`config.mk`:
```
export PLATFORM = asap7
export DESIGN_NAME = press_event_arbiter_flat
export DESIGN_NICKNAME = d
export VERILOG_FILES = /design/src/rtl/game_pkg.sv /design/src/rtl/press_event_arbiter_if.sv /design/src/rtl/rr_arbiter.sv /design/src/rtl/press_event_arbiter.sv /design/src/flat_wrapper.sv
export SDC_FILE = /design/constraint.sdc
export NUM_CORES = 1
export LEC_CHECK = 0
export ABC_CLOCK_PERIOD_IN_PS = 900
export BUFFER_PORTS_ARGS = -buffer_cell BUFx3_ASAP7_75t_R
export CAP_MARGIN = 20
export CELL_PAD_IN_SITES_DETAIL_PLACEMENT = 1
export CELL_PAD_IN_SITES_GLOBAL_PLACEMENT = 1
export CORE_MARGIN = 1
export CORE_UTILIZATION = 45
export CORNER = TC
export DETAILED_ROUTE_END_ITERATION = 10
export PLACE_DENSITY_LB_ADDON = 0.1
export SKIP_LAST_GASP = 1
export SYNTH_ARGS = -nofsm -noshare
export SYNTH_HDL_FRONTEND = slang
export SYNTH_SLANG_ARGS = --single-unit
```
`constraint.sdc`:
```
# times in ps, capacitances in fF
create_clock -name clk -period 900 [get_ports clk]
set_clock_uncertainty 5 [all_clocks]
set_input_delay 270 -clock clk [delete_from_list [all_inputs] [get_ports clk]]
set_output_delay 270 -clock clk [all_outputs]
set_load 3 [all_outputs]
```
`src/rtl/game_pkg.sv`:
```
`default_nettype none
// ============================================================================
//  Module      : game_pkg
//  Description : Shared game-level constants: default button count, button
//                index assignments and default lockout length.
//  Revision    : 1.0 - initial release
// ============================================================================
package game_pkg;

    localparam int NUM_BTN_DEFAULT        = 4;
    localparam int LOCKOUT_CYCLES_DEFAULT = 10000;
    localparam int LOCK_W_DEFAULT         = 20;

    // Button index assignments on the press bus
    localparam int BTN_P1    = 0;
    localparam int BTN_P2    = 1;
    localparam int BTN_SERVE = 2;
    localparam int BTN_PAUSE = 3;

endpackage
`default_nettype wire

```
`src/rtl/press_event_arbiter_if.sv`:
```
`default_nettype none
// ============================================================================
//  Module      : press_event_arbiter_if
//  Description : Valid/ready event stream from the press arbiter to the game
//                state machine.
//                evt_valid - event available (producer)
//                evt_id    - button index of the event (producer)
//                evt_ready - consumer accepts the event (consumer)
//  Revision    : 1.0 - initial release
// ============================================================================
interface press_event_arbiter_if #(
    parameter int ID_W = $clog2(game_pkg::NUM_BTN_DEFAULT)
) ();

    logic            evt_valid;
    logic [ID_W-1:0] evt_id;
    logic            evt_ready;

    modport master (
        output evt_valid,
        output evt_id,
        input  evt_ready
    );

    modport slave (
        input  evt_valid,
        input  evt_id,
        output evt_ready
    );

endinterface
`default_nettype wire

```
`src/rtl/rr_arbiter.sv`:
```
`default_nettype none
// ============================================================================
//  Module      : rr_arbiter
//  Description : Combinational round-robin picker. Searches i_cand upward from
//                (i_last_grant + 1) mod NUM_BTN with wrap-around and returns
//                the first set bit as one-hot and encoded index.
//                i_cand       - candidate requests
//                i_last_grant - index granted most recently
//                o_grant      - one-hot grant (zero when no candidate)
//                o_grant_idx  - encoded grant index
//                o_grant_any  - a candidate was found
//  Revision    : 1.0 - initial release
// ============================================================================
module rr_arbiter
    import game_pkg::*;
#(
    parameter int NUM_BTN = NUM_BTN_DEFAULT,
    parameter int ID_W    = $clog2(NUM_BTN)
) (
    input  logic [NUM_BTN-1:0] i_cand,
    input  logic [ID_W-1:0]    i_last_grant,
    output logic [NUM_BTN-1:0] o_grant,
    output logic [ID_W-1:0]    o_grant_idx,
    output logic               o_grant_any
);

    always_comb begin
        int              pos;
        logic [ID_W-1:0] idx;
        pos         = 0;
        idx         = '0;
        o_grant     = '0;
        o_grant_idx = '0;
        o_grant_any = 1'b0;
        for (int k = 1; k <= NUM_BTN; k++) begin
            // Sum stays below 2*NUM_BTN, so one subtraction wraps it; this
            // also covers non-power-of-2 button counts.
            pos = int'(i_last_grant) + k;
            if (pos >= NUM_BTN) begin
                pos = pos - NUM_BTN;
            end
            idx = ID_W'(pos);
            if (!o_grant_any && i_cand[idx]) begin
                o_grant_any  = 1'b1;
                o_grant_idx  = idx;
                o_grant[idx] = 1'b1;
            end
        end
    end

endmodule
`default_nettype wire

```
`src/rtl/press_event_arbiter.sv`:
```
`default_nettype none
// ============================================================================
//  Module      : press_event_arbiter
//  Description : Serialises one-cycle button press pulses into a single
//                valid/ready event stream with round-robin fairness,
//                per-button lockout after each grant and sticky overrun flags.
//                clk         - system clock
//                reset       - synchronous, active-high reset
//                enable      - accept new presses when high
//                press       - one-cycle press pulses, bit i = button i
//                evt         - event stream (master side)
//                overrun     - sticky: press while same button still pending
//                clr_overrun - one-cycle pulse clearing all overrun bits
//                locked      - bit i high while button i is in lockout
//  Revision    : 1.0 - initial release
// ============================================================================
module press_event_arbiter
    import game_pkg::*;
#(
    parameter int NUM_BTN        = NUM_BTN_DEFAULT,
    parameter int LOCKOUT_CYCLES = LOCKOUT_CYCLES_DEFAULT,
    parameter int LOCK_W         = LOCK_W_DEFAULT,
    parameter int ID_W           = $clog2(NUM_BTN)
) (
    input  logic                        clk,
    input  logic                        reset,
    input  logic                        enable,
    input  logic [NUM_BTN-1:0]          press,
    press_event_arbiter_if.master       evt,
    output logic [NUM_BTN-1:0]          overrun,
    input  logic                        clr_overrun,
    output logic [NUM_BTN-1:0]          locked
);

    localparam logic [LOCK_W-1:0] c_LOCK_LOAD = LOCK_W'(LOCKOUT_CYCLES);
    // Pointer starts on the last button so button 0 is searched first
    localparam logic [ID_W-1:0]   c_PTR_RESET = ID_W'(NUM_BTN - 1);

    logic [NUM_BTN-1:0] r_pending;
    logic [NUM_BTN-1:0] r_overrun;
    logic               r_evt_valid;
    logic [ID_W-1:0]    r_evt_id;
    logic [ID_W-1:0]    r_last_grant;

    logic [NUM_BTN-1:0] w_locked;
    logic [NUM_BTN-1:0] w_req;
    logic [NUM_BTN-1:0] w_cand;
    logic [NUM_BTN-1:0] w_grant;
    logic [ID_W-1:0]    w_grant_idx;
    logic               w_grant_any;
    logic               w_load;
    logic [NUM_BTN-1:0] w_take;
    logic [NUM_BTN-1:0] w_ov_set;

    assign w_req  = press & {NUM_BTN{enable}} & ~w_locked;
    // A fresh press is grantable in the same cycle it arrives
    assign w_cand = r_pending | w_req;

    rr_arbiter #(
        .NUM_BTN (NUM_BTN),
        .ID_W    (ID_W)
    ) u_rr_arbiter (
        .i_cand       (w_cand),
        .i_last_grant (r_last_grant),
        .o_grant      (w_grant),
        .o_grant_idx  (w_grant_idx),
        .o_grant_any  (w_grant_any)
    );

    assign w_load = (!r_evt_valid || evt.evt_ready) && w_grant_any;
    assign w_take = w_grant & {NUM_BTN{w_load}};
    // A press coinciding with its own grant is absorbed, not an overrun
    assign w_ov_set = w_req & r_pending & ~w_take;

    always_ff @(posedge clk) begin
        if (reset) begin
            r_pending    <= '0;
            r_overrun    <= '0;
            r_evt_valid  <= 1'b0;
            r_evt_id     <= '0;
            r_last_grant <= c_PTR_RESET;
        end else begin
            r_pending <= enable ? (w_cand & ~w_take) : '0;
            // Set has priority over a coincident clear
            r_overrun <= (r_overrun & ~{NUM_BTN{clr_overrun}}) | w_ov_set;
            if (w_load) begin
                r_evt_valid  <= 1'b1;
                r_evt_id     <= w_grant_idx;
                r_last_grant <= w_grant_idx;
            end else if (evt.evt_ready) begin
                r_evt_valid  <= 1'b0;
            end
        end
    end

    generate
        for (genvar i = 0; i < NUM_BTN; i++) begin : g_lock
            logic [LOCK_W-1:0] r_lock_cnt;

            always_ff @(posedge clk) begin
                if (reset) begin
                    r_lock_cnt <= '0;
                end else if (w_take[i]) begin
                    r_lock_cnt <= c_LOCK_LOAD;
                end else if (r_lock_cnt != '0) begin
                    r_lock_cnt <= r_lock_cnt - 1'b1;
                end
            end

            assign w_locked[i] = (r_lock_cnt != '0);
        end
    endgenerate

    assign evt.evt_valid = r_evt_valid;
    assign evt.evt_id    = r_evt_id;
    assign overrun       = r_overrun;
    assign locked        = w_locked;

endmodule
`default_nettype wire

```
`src/flat_wrapper.sv`:
```
// flat-port wrapper written by rule: the top's interface ports become plain ports
module press_event_arbiter_flat import game_pkg::*;
#(
    parameter int NUM_BTN        = NUM_BTN_DEFAULT,
    parameter int LOCKOUT_CYCLES = LOCKOUT_CYCLES_DEFAULT,
    parameter int LOCK_W         = LOCK_W_DEFAULT,
    parameter int ID_W           = $clog2(NUM_BTN)
)
  (clk, reset, enable, press, overrun, clr_overrun, locked, evt_evt_valid, evt_evt_id, evt_evt_ready);
  press_event_arbiter_if #(.ID_W(ID_W)) evt_i ();
  input  logic clk;
  input  logic reset;
  input  logic enable;
  input  logic [NUM_BTN-1:0] press;
  output logic [NUM_BTN-1:0] overrun;
  input  logic clr_overrun;
  output logic [NUM_BTN-1:0] locked;
  output wire logic [$bits(evt_i.evt_valid)-1:0] evt_evt_valid;
  output wire logic [$bits(evt_i.evt_id)-1:0] evt_evt_id;
  input wire logic [$bits(evt_i.evt_ready)-1:0] evt_evt_ready;
  assign evt_evt_valid = evt_i.evt_valid;
  assign evt_evt_id = evt_i.evt_id;
  assign evt_i.evt_ready = evt_evt_ready;
  press_event_arbiter #(.NUM_BTN(NUM_BTN), .LOCKOUT_CYCLES(LOCKOUT_CYCLES), .LOCK_W(LOCK_W), .ID_W(ID_W)) u_core (.clk(clk), .reset(reset), .enable(enable), .press(press), .evt(evt_i), .overrun(overrun), .clr_overrun(clr_overrun), .locked(locked));
endmodule
```
==> run_results.csv, run 1 <==
group,metric,value,unit
place,port_buffers,19,
timing,setup_slack,275,ps
grt,grt_pass1_wl,1920,um
place,placed_area,70.9,sq um
timing,max_freq,1600,MHz
logic_synthesis,yosysWarnings,1,
power,power,0.704,mW
status,status,"complete, no violations",
die,rows,45,
die,die_h,14.3,um
die,dieArea,205,sq um
hold_path,hold_path_depth,1,
critical_path,cp.required,625,ps
final_layout,final_nets,500,
grt,grt_pass1_vias,4224,
logic_synthesis,ys_ff_latch,93,
power,pwr_density_cell,9710,nW/um^2
drt,route.vias.total,4063,
drt,routedWlPerCell,1.96,um
timing,hold_viol,0,
critical_path,start_kind,"register",
final_layout,design_area,72.5,sq um
power,leakage,66.0,nW
clock_tree,cts_made_buffers,9,
timing,slew_violations,0,
die,core_area,149,sq um
critical_path,ff2ff_path_depth,7,
timing,tightest_slew,173,ps
final_layout,mostFrequentLayoutCell,"DFFHQNx1",
final_layout,fin_cells,585,
drt,avgViaCountPerCell,6.95,
die,boundaryPins,20,
place,place_inst,570,
timing,relSlewSlack,0.461,
critical_path,end_kind,"primary output",
clock_tree,clk_pin_slew_worst_paths,27,ps
clock_tree,cts_tree,"built",
die,die_w,14.3,um
logic_synthesis,netlist_instances,477,
drt,drtIter0Drc,54,
clock_tree,postCtsSetupBuffers,0,
die,initial_utilization,0.460,
logic_synthesis,synth_cell_types,41,
logic_synthesis,synth-seq-area-share,0.396,
timing,setup_tns,0,ps
critical_path,r2r_slack,517,ps
grt,grt_max_degree,23,
critical_path,critical_path_arrival,350,ps
logic_synthesis,syn_nets,486,
place,hpwl,823,um
timing,final.min_clock_period,625,ps
clock_tree,cts_root_buf,"BUFx4",
timing,rsz0062_at_grt,"false",
clock_tree,cts_buffer_depth,2,
clock_tree,clock_sinks,93,
critical_path,critical_path_peak_fanout,6,
clock_tree,clock_latency,65,ps
power,peakVddDrop,1.76,mV
timing,fin_crit_sh,0.695,
drt,antenna_left,0,
run,drv_cap,0,
grt,track_usage,0.0712,
final_layout,layout-drive-gt1-share,0.400,
drt,drc,0,
final_layout,area_growth,5.86,%
timing,finalSetupViolCount,0,
drt,routed_wirelength,1150,um
logic_synthesis,syn_avg_cell_area,0.144,sq um
clock_tree,cts_resized,0,
place,gp_congestion,0.548,
drt,drtPass1Iterations,4,
critical_path,path_class,"register to primary output",
place,dp_slack,327,ps
final_layout,antenna_cells,0,
clock_tree,postCtsHoldBufs,0,
logic_synthesis,synth_area,68.5,sq um
hold_path,hold_class,"register to register",
final_layout,final_cell_mix,"DFFHQNx1, AND2x2, AND3x1",
grt,gr-total-overflow,0,
clock_tree,cts_max_level,3,
[cell usage after synthesis (all sizes together)]
master	number	share of area
DFFHQN	93	0.40
XOR2	9	0.021
NOR2	19	0.026
AO31	1	0.0034
INV	25	0.016
AOI211	1	0.0026
AND2	56	0.078
AND5	15	0.031
XNOR2	43	0.10
AO32	1	0.0017
NAND2	19	0.026
OA211	1	0.0017
AOI22	1	0.0021
NAND3	6	0.014
OR4	2	0.0032
AOI21	24	0.041
OR5	1	0.0017
OR2	3	0.0043
OA21	38	0.057
OR3	1	0.0013
AO21	9	0.012
OAI21	5	0.0085
AND3	47	0.060
OAI22	3	0.0064
AND4	37	0.056
AO22	1	0.0021
BUF	16	0.028
[worst max-delay path: stages (launching register included)]
cell,delay [ps]
DFFHQNx1,74
AND4x1,36
AND3x1,34
AND5x1,44
AND4x1,42
NAND2x1,25
BUFx3,29
[power breakdown]
group / internal [mW] / switching [mW] / leakage (nW)
combinational: 0.223 / 0.161 / 43.4
sequential: 0.201 / 0.0484 / 20.7
clock: 0.0309 / 0.0395 / 1.93
total: 0.455 / 0.249 / 66.0
[registers in the layout (all words and copies together) (netlist names)]
name                      flops
u_core.r_pending              4
u_core.evt.evt_id             2
u_core.r_last_grant           2
u_core.g_lock.r_lock_cnt     80
u_core.overrun                4
u_core.evt.evt_valid          1
[path summary, 6_finish.rpt]
| check | from | endpoint |
|---|---|---|
| hold / removal | u_core.overrun[1] | u_core.overrun[1] |
| setup reg to reg | u_core.g_lock[0].r_lock_cnt[7] | u_core.g_lock[3].r_lock_cnt[0] |
| setup / recovery | u_core.g_lock[2].r_lock_cnt[3] | locked[2] |
| hold reg to reg | u_core.overrun[1] | u_core.overrun[1] |
[final cells by class]
class	instances	area (sq um)
Clock buffer	15	1.62
Fill cell	941	76.5
Inverter	25	1.09
Multi-Input combinational cell	343	38.4
Sequential cell	93	27.1
Tap cell	90	2.62
Timing Repair Buffer	19	1.66
[kinds of logic (layout without fill, tap and decap cells)]
kind of cell | count (synthesis) | in the layout | share of synthesized area
compound gates | 85 | 85 | 0.138
xor+xnor | 52 | 52 | 0.122
flops | 93 | 93 | 0.396
buf+inv | 41 | 59 | 0.0437
simple gates | 206 | 206 | 0.300
[layer usage]
metal	global-route usage	vias up	wire, um
M7	0	-	0
M6	0	0	0
M5	0.0278	0	33
M4	0.0139	31	30
M3	0.149	85	580
M2	0.155	2252	505
M1	-	1695	-
[metrics by stage]
step / util / hold WS [ps]
6_report: 0.487 / 47.6
5_1_grt: 0.487 / 49.7
4_1_cts: 0.487 / 48.0
3_5_place_dp: 0.476 / 48.3
3_3_place_gp: 0.476 / 48.0
2_1_floorplan: - / 45.2
Note: power is estimated with default switching activity, not from simulation.
==> run 2, diff against run 1 <==
--- a/config.mk
+++ b/config.mk
@@ -5,7 +5,7 @@
 export SDC_FILE = /design/constraint.sdc
 export NUM_CORES = 1
 export LEC_CHECK = 0
-export ABC_CLOCK_PERIOD_IN_PS = 900
+export ABC_CLOCK_PERIOD_IN_PS = 545
 export BUFFER_PORTS_ARGS = -buffer_cell BUFx3_ASAP7_75t_R
 export CAP_MARGIN = 20
 export CELL_PAD_IN_SITES_DETAIL_PLACEMENT = 1
==> constraint.sdc (replaced) <==
# times in ps, capacitances in fF
create_clock -name clk -period 545 [get_ports clk]
set_clock_uncertainty 5 [all_clocks]
set_input_delay 163.5 -clock clk [delete_from_list [all_inputs] [get_ports clk]]
set_output_delay 163.5 -clock clk [all_outputs]
set_load 3 [all_outputs]
==> run 2 against run 1 <==
Net effect: hold slack is essentially flat; die area is the same; largest power group unchanged; clock power grew 130%; highest routed layer unchanged; critical path type unchanged; total power grew 71%.
==> run_results.csv, run 2 (synthesis gave the netlist of run 1 again) <==
group,metric,value,unit
power,swShare,0.344,
status,status,"complete, no violations",
die,dieArea,205,sq um
critical_path,cp.required,377,ps
clock_tree,cts_tree,"built",
clock_tree,cts_made_buffers,9,
critical_path,end_kind,"primary output",
power,power_frac_clock,0.133,
die,initial_utilization,0.460,
timing,hold_viol,0,
drt,routed_wirelength,1140,um
clock_tree,clock_sinks,93,
timing,tightest_slew,94.6,ps
clock_tree,postCtsHoldBufs,0,
die,die_w,14.3,um
drt,drc,0,
drt,avgViaCountPerCell,6.97,
drt,route.vias.total,4094,
grt,track_usage,0.0699,
final_layout,regMostFlops,"u_core.g_lock.r_lock_cnt",
place,hpwl,807,um
critical_path,critPathMostFrequentCell,"AND4x1",
die,die_h,14.3,um
final_layout,layout-drive-gt1-share,0.402,
final_layout,final_core_util,0.493,
timing,whs,47.6,ps
clock_tree,cts_root_buf,"BUFx4",
place,gp_congestion,0.549,
critical_path,critical_path_arrival,354,ps
power,p_seq_frac,0.341,
final_layout,area_growth,7.35,%
drt,drtIter0Drc,53,
critical_path,cp_top_family,"simple AND/OR/NAND/NOR gates",
timing,fin_crit_sh,0.958,
final_layout,final_cell_mix,"DFFHQNx1, AND2x2, AND3x1",
power,internal-power,0.790,mW
drt,wl_m3,581,um
power,power,1.21,mW
power,peakVddDrop,3.12,mV
die,rows,45,
power,p_switching,0.415,mW
critical_path,path_buf_inv,1,
clock_tree,clock_latency,67,ps
power,leakage,67.8,nW
grt,grt_pass1_vias,4206,
die,core_area,149,sq um
clock_tree,cts_buffer_depth,2,
final_layout,largest_reg_flops,80,
critical_path,critical_path.max_stage_delay,75,ps
timing,rsz0062_at_grt,"false",
grt,grt_max_degree,22,
drt,drtPass1Iterations,3,
clock_tree,cts_max_level,3,
place,place_inst,571,
final_layout,fin_cells,587,
die,boundaryPins,20,
timing,finalSetupViolCount,0,
critical_path,critical_path_peak_fanout,6,
critical_path,start_kind,"register",
timing,slew_violations,0,
critical_path,path_cells,"AND4x1 -> AND3x1 -> AND5x1 -> AND4x1 -> NAND2x1 -> BUFx3",
critical_path,path_class,"register to primary output",
place,port_buffers,19,
timing,setup_tns,0,ps
drt,antenna_left,0,
final_layout,nFillCells,941,
clock_tree,postCtsSetupBuffers,0,
drt,highest_layer,"M5",
drt,wl_m2,497,um
clock_tree,cts_resized,0,
final_layout,antenna_cells,0,
timing,relSlewSlack,0.705,
grt,grt_pass1_wl,1900,um
grt,gr-total-overflow,0,
power,pwr-share-comb,0.526,
drt,wl_m4,30,um
timing,max_freq,1920,MHz
run,drv_cap,0,
final_layout,final_nets,501,
hold_path,hold_class,"register to register",
timing,final.min_clock_period,522,ps
power,pwr_density_cell,16400,nW/um^2
drt,routedWlPerCell,1.94,um
critical_path,cp_slowest_cell,"DFFHQNx1",
final_layout,mostFrequentLayoutCell,"DFFHQNx1",
clock_tree,clk_pin_slew_worst_paths,30,ps
[run 2: routing by layer]
| metal | global-route usage | vias up |
|---|---|---|
| M1 | - | 1698 |
| M2 | 0.156 | 2294 |
| M3 | 0.145 | 73 |
| M4 | 0.0137 | 29 |
| M5 | 0.0244 | 0 |
| M6 | 0 | 0 |
| M7 | 0 | - |
[run 2: metrics by stage]
stage	setup WS [ps]	cell area [sq um]
2_1_floorplan	130	68.5
3_5_place_dp	78.5	70.9
3_3_place_gp	81.7	70.9
6_report	22.9	73.5
5_1_grt	11.0	73.5
4_1_cts	21.0	73.5
[run 2: final timing paths]
kind	from	end	slack [ps]	cells after the start
setup reg to reg	u_core.g_lock[0].r_lock_cnt[7]	u_core.g_lock[3].r_lock_cnt[16]	154	7
setup / recovery	u_core.g_lock[2].r_lock_cnt[2]	locked[2]	23	6
hold / removal	u_core.overrun[2]	u_core.overrun[2]	48	1
hold reg to reg	u_core.overrun[2]	u_core.overrun[2]	48	1
[run 2: cell type report]
cell class	instances	area [sq um]	area share
sequential	93	27.1	0.369
clock buffer	14	2.41	0.0327
tap	90	2.62	0.0357
clock inverter	2	0.146	0.00198
multi-input combinational	343	38.4	0.522
timing repair buffer	20	1.75	0.0238
inverter	25	1.09	0.0149
[run 2: power groups by stage]
stage / combinational [mW] / sequential, mW / clock (mW)
2_1_floorplan: 0.599 / 0.404 / 0
3_3_place_gp: 0.629 / 0.420 / 0
3_5_place_dp: 0.633 / 0.421 / 0
4_1_cts: 0.637 / 0.411 / 0.164
5_1_grt: 0.664 / 0.418 / 0.169
6_report: 0.634 / 0.411 / 0.161
==> run 3, diff against run 2 <==
--- a/config.mk
+++ b/config.mk
@@ -13,6 +13,7 @@
 export CORE_MARGIN = 1
 export CORE_UTILIZATION = 45
 export CORNER = TC
+export CTS_BUF_LIST = BUFx4_ASAP7_75t_R BUFx8_ASAP7_75t_R
 export DETAILED_ROUTE_END_ITERATION = 10
 export PLACE_DENSITY_LB_ADDON = 0.1
 export SKIP_LAST_GASP = 1
==> run 3 against run 2 <==
Net effect: via count rose by 0.17%; non-clock buffer count did not move; register-to-register slack barely moved; first-iteration DRC count rose by 55%; sequential power barely moved; flip-flop and latch count did not move; global-route usage barely moved; critical path depth did not move; maximum frequency rose by 0.24%; design area fell by 1.5%; worst setup slack improved by 1.3 ps; highest routed layer unchanged.
==> run_results.csv, run 3 (synthesis gave the netlist of run 1 again) <==
group,metric,value,unit
drt,drc,0,
clock_tree,cts_resized,0,
timing,tightest_slew,94.5,ps
clock_tree,cts_root_buf,"BUFx4",
die,boundaryPins,20,
power,p_switching,0.415,mW
final_layout,final_core_util,0.486,
final_layout,final_cell_mix,"DFFHQNx1, AND2x2, AND3x1",
clock_tree,clock_latency,66,ps
die,die_h,14.3,um
final_layout,design_area,72.4,sq um
critical_path,critical_path_peak_fanout,6,
grt,track_usage,0.0697,
timing,slew_violations,0,
die,dieArea,205,sq um
power,p_seq_frac,0.358,
grt,grt_pass1_vias,4207,
power,leakage,65.8,nW
critical_path,critical_path_arrival,352,ps
power,swShare,0.361,
final_layout,final_nets,501,
die,core_area,149,sq um
final_layout,mostFrequentLayoutCell,"DFFHQNx1",
power,pwr_density_cell,15900,nW/um^2
critical_path,cp.required,377,ps
critical_path,path_class,"register to primary output",
final_layout,regMostFlops,"u_core.g_lock.r_lock_cnt",
final_layout,layout-drive-gt1-share,0.402,
final_layout,area_growth,5.69,%
timing,setup_tns,0,ps
clock_tree,clock_sinks,93,
timing,max_freq,1920,MHz
drt,antenna_left,0,
drt,routed_wirelength,1140,um
final_layout,nFillCells,941,
clock_tree,clk_pin_slew_worst_paths,29,ps
place,gp_congestion,0.549,
timing,whs,47.7,ps
critical_path,start_kind,"register",
clock_tree,cts_tree,"built",
grt,grt_pass1_wl,1900,um
drt,route.vias.total,4101,
drt,drtIter0Drc,82,
timing,rsz0062_at_grt,"false",
drt,drtPass1Iterations,3,
grt,gr-total-overflow,0,
die,die_w,14.3,um
die,initial_utilization,0.460,
clock_tree,cts_max_level,3,
timing,relSlewSlack,0.705,
power,internal-power,0.734,mW
grt,grt_max_degree,22,
timing,finalSetupViolCount,0,
timing,fin_crit_sh,0.956,
hold_path,hold_class,"register to register",
power,pwr-share-comb,0.552,
drt,routedWlPerCell,1.94,um
run,drv_cap,0,
place,port_buffers,19,
clock_tree,cts_made_buffers,9,
final_layout,antenna_cells,0,
clock_tree,postCtsHoldBufs,0,
drt,avgViaCountPerCell,6.99,
status,status,"complete, no violations",
timing,final.min_clock_period,521,ps
clock_tree,postCtsSetupBuffers,0,
final_layout,largest_reg_flops,80,
timing,hold_viol,0,
place,placed_area,70.9,sq um
power,power_frac_clock,0.091,
place,hpwl,807,um
critical_path,end_kind,"primary output",
power,peakVddDrop,2.67,mV
die,rows,45,
clock_tree,cts_buffer_depth,2,
## run 3: cell types whose count changed in the layout (fill, tap and decap cells not counted)
cell	delta
BUFx10	-3
INVx2	+3
BUFx24	-2
INVx4	+2
## run 3: worst max-delay path, stage by stage (launching register included)
cell and delay (ps):
DFFHQNx1 74, AND4x1 37, AND3x1 34, AND5x1 44, AND4x1 43, NAND2x1 24, BUFx3 28
## run 3: layout make-up
cell class	count	area, sq um	share of cell area
multi-input cells	343	38.4	0.530
flip-flops and latches	93	27.1	0.375
well taps	90	2.62	0.0363
repair buffers	20	1.75	0.0242
inverters	25	1.09	0.0151
clock buffers	9	0.919	0.0127
clock inverters	7	0.496	0.00685
## run 3: power by group through the flow
stage / logic [mW] / clock network [mW] / registers, mW
6_report: 0.634 / 0.104 / 0.411
3_3_place_gp: 0.629 / 0 / 0.420
2_1_floorplan: 0.599 / 0 / 0.404
3_5_place_dp: 0.633 / 0 / 0.421
5_1_grt: 0.664 / 0.113 / 0.418
4_1_cts: 0.637 / 0.107 / 0.412
## run 3: path summary, 6_finish.rpt
check	from	end	slack (ps)	cells past startpoint
max	u_core.g_lock[2].r_lock_cnt[2]	locked[2]	24	6
min	u_core.overrun[2]	u_core.overrun[2]	48	1
max reg2reg	u_core.g_lock[0].r_lock_cnt[7]	u_core.g_lock[3].r_lock_cnt[16]	155	7
min reg2reg	u_core.overrun[2]	u_core.overrun[2]	48	1
## run 3: stage by stage
stage | setup WS (ps) | total power [mW] | instances
detailed placement | 78.5 | 1.05 | 571
finish | 24.2 | 1.15 | 587
global placement | 81.7 | 1.05 | 571
CTS | 20.7 | 1.16 | 587
global route | 11.3 | 1.19 | 587
floorplan | 130 | 1.00 | 477
## run 3: layer usage
layer / GRT usage / wire [um]
M7: 0 / 0
M6: 0 / 0
M5: 0.0232 / 28
M4: 0.0137 / 31
M3: 0.145 / 585
M2: 0.156 / 490
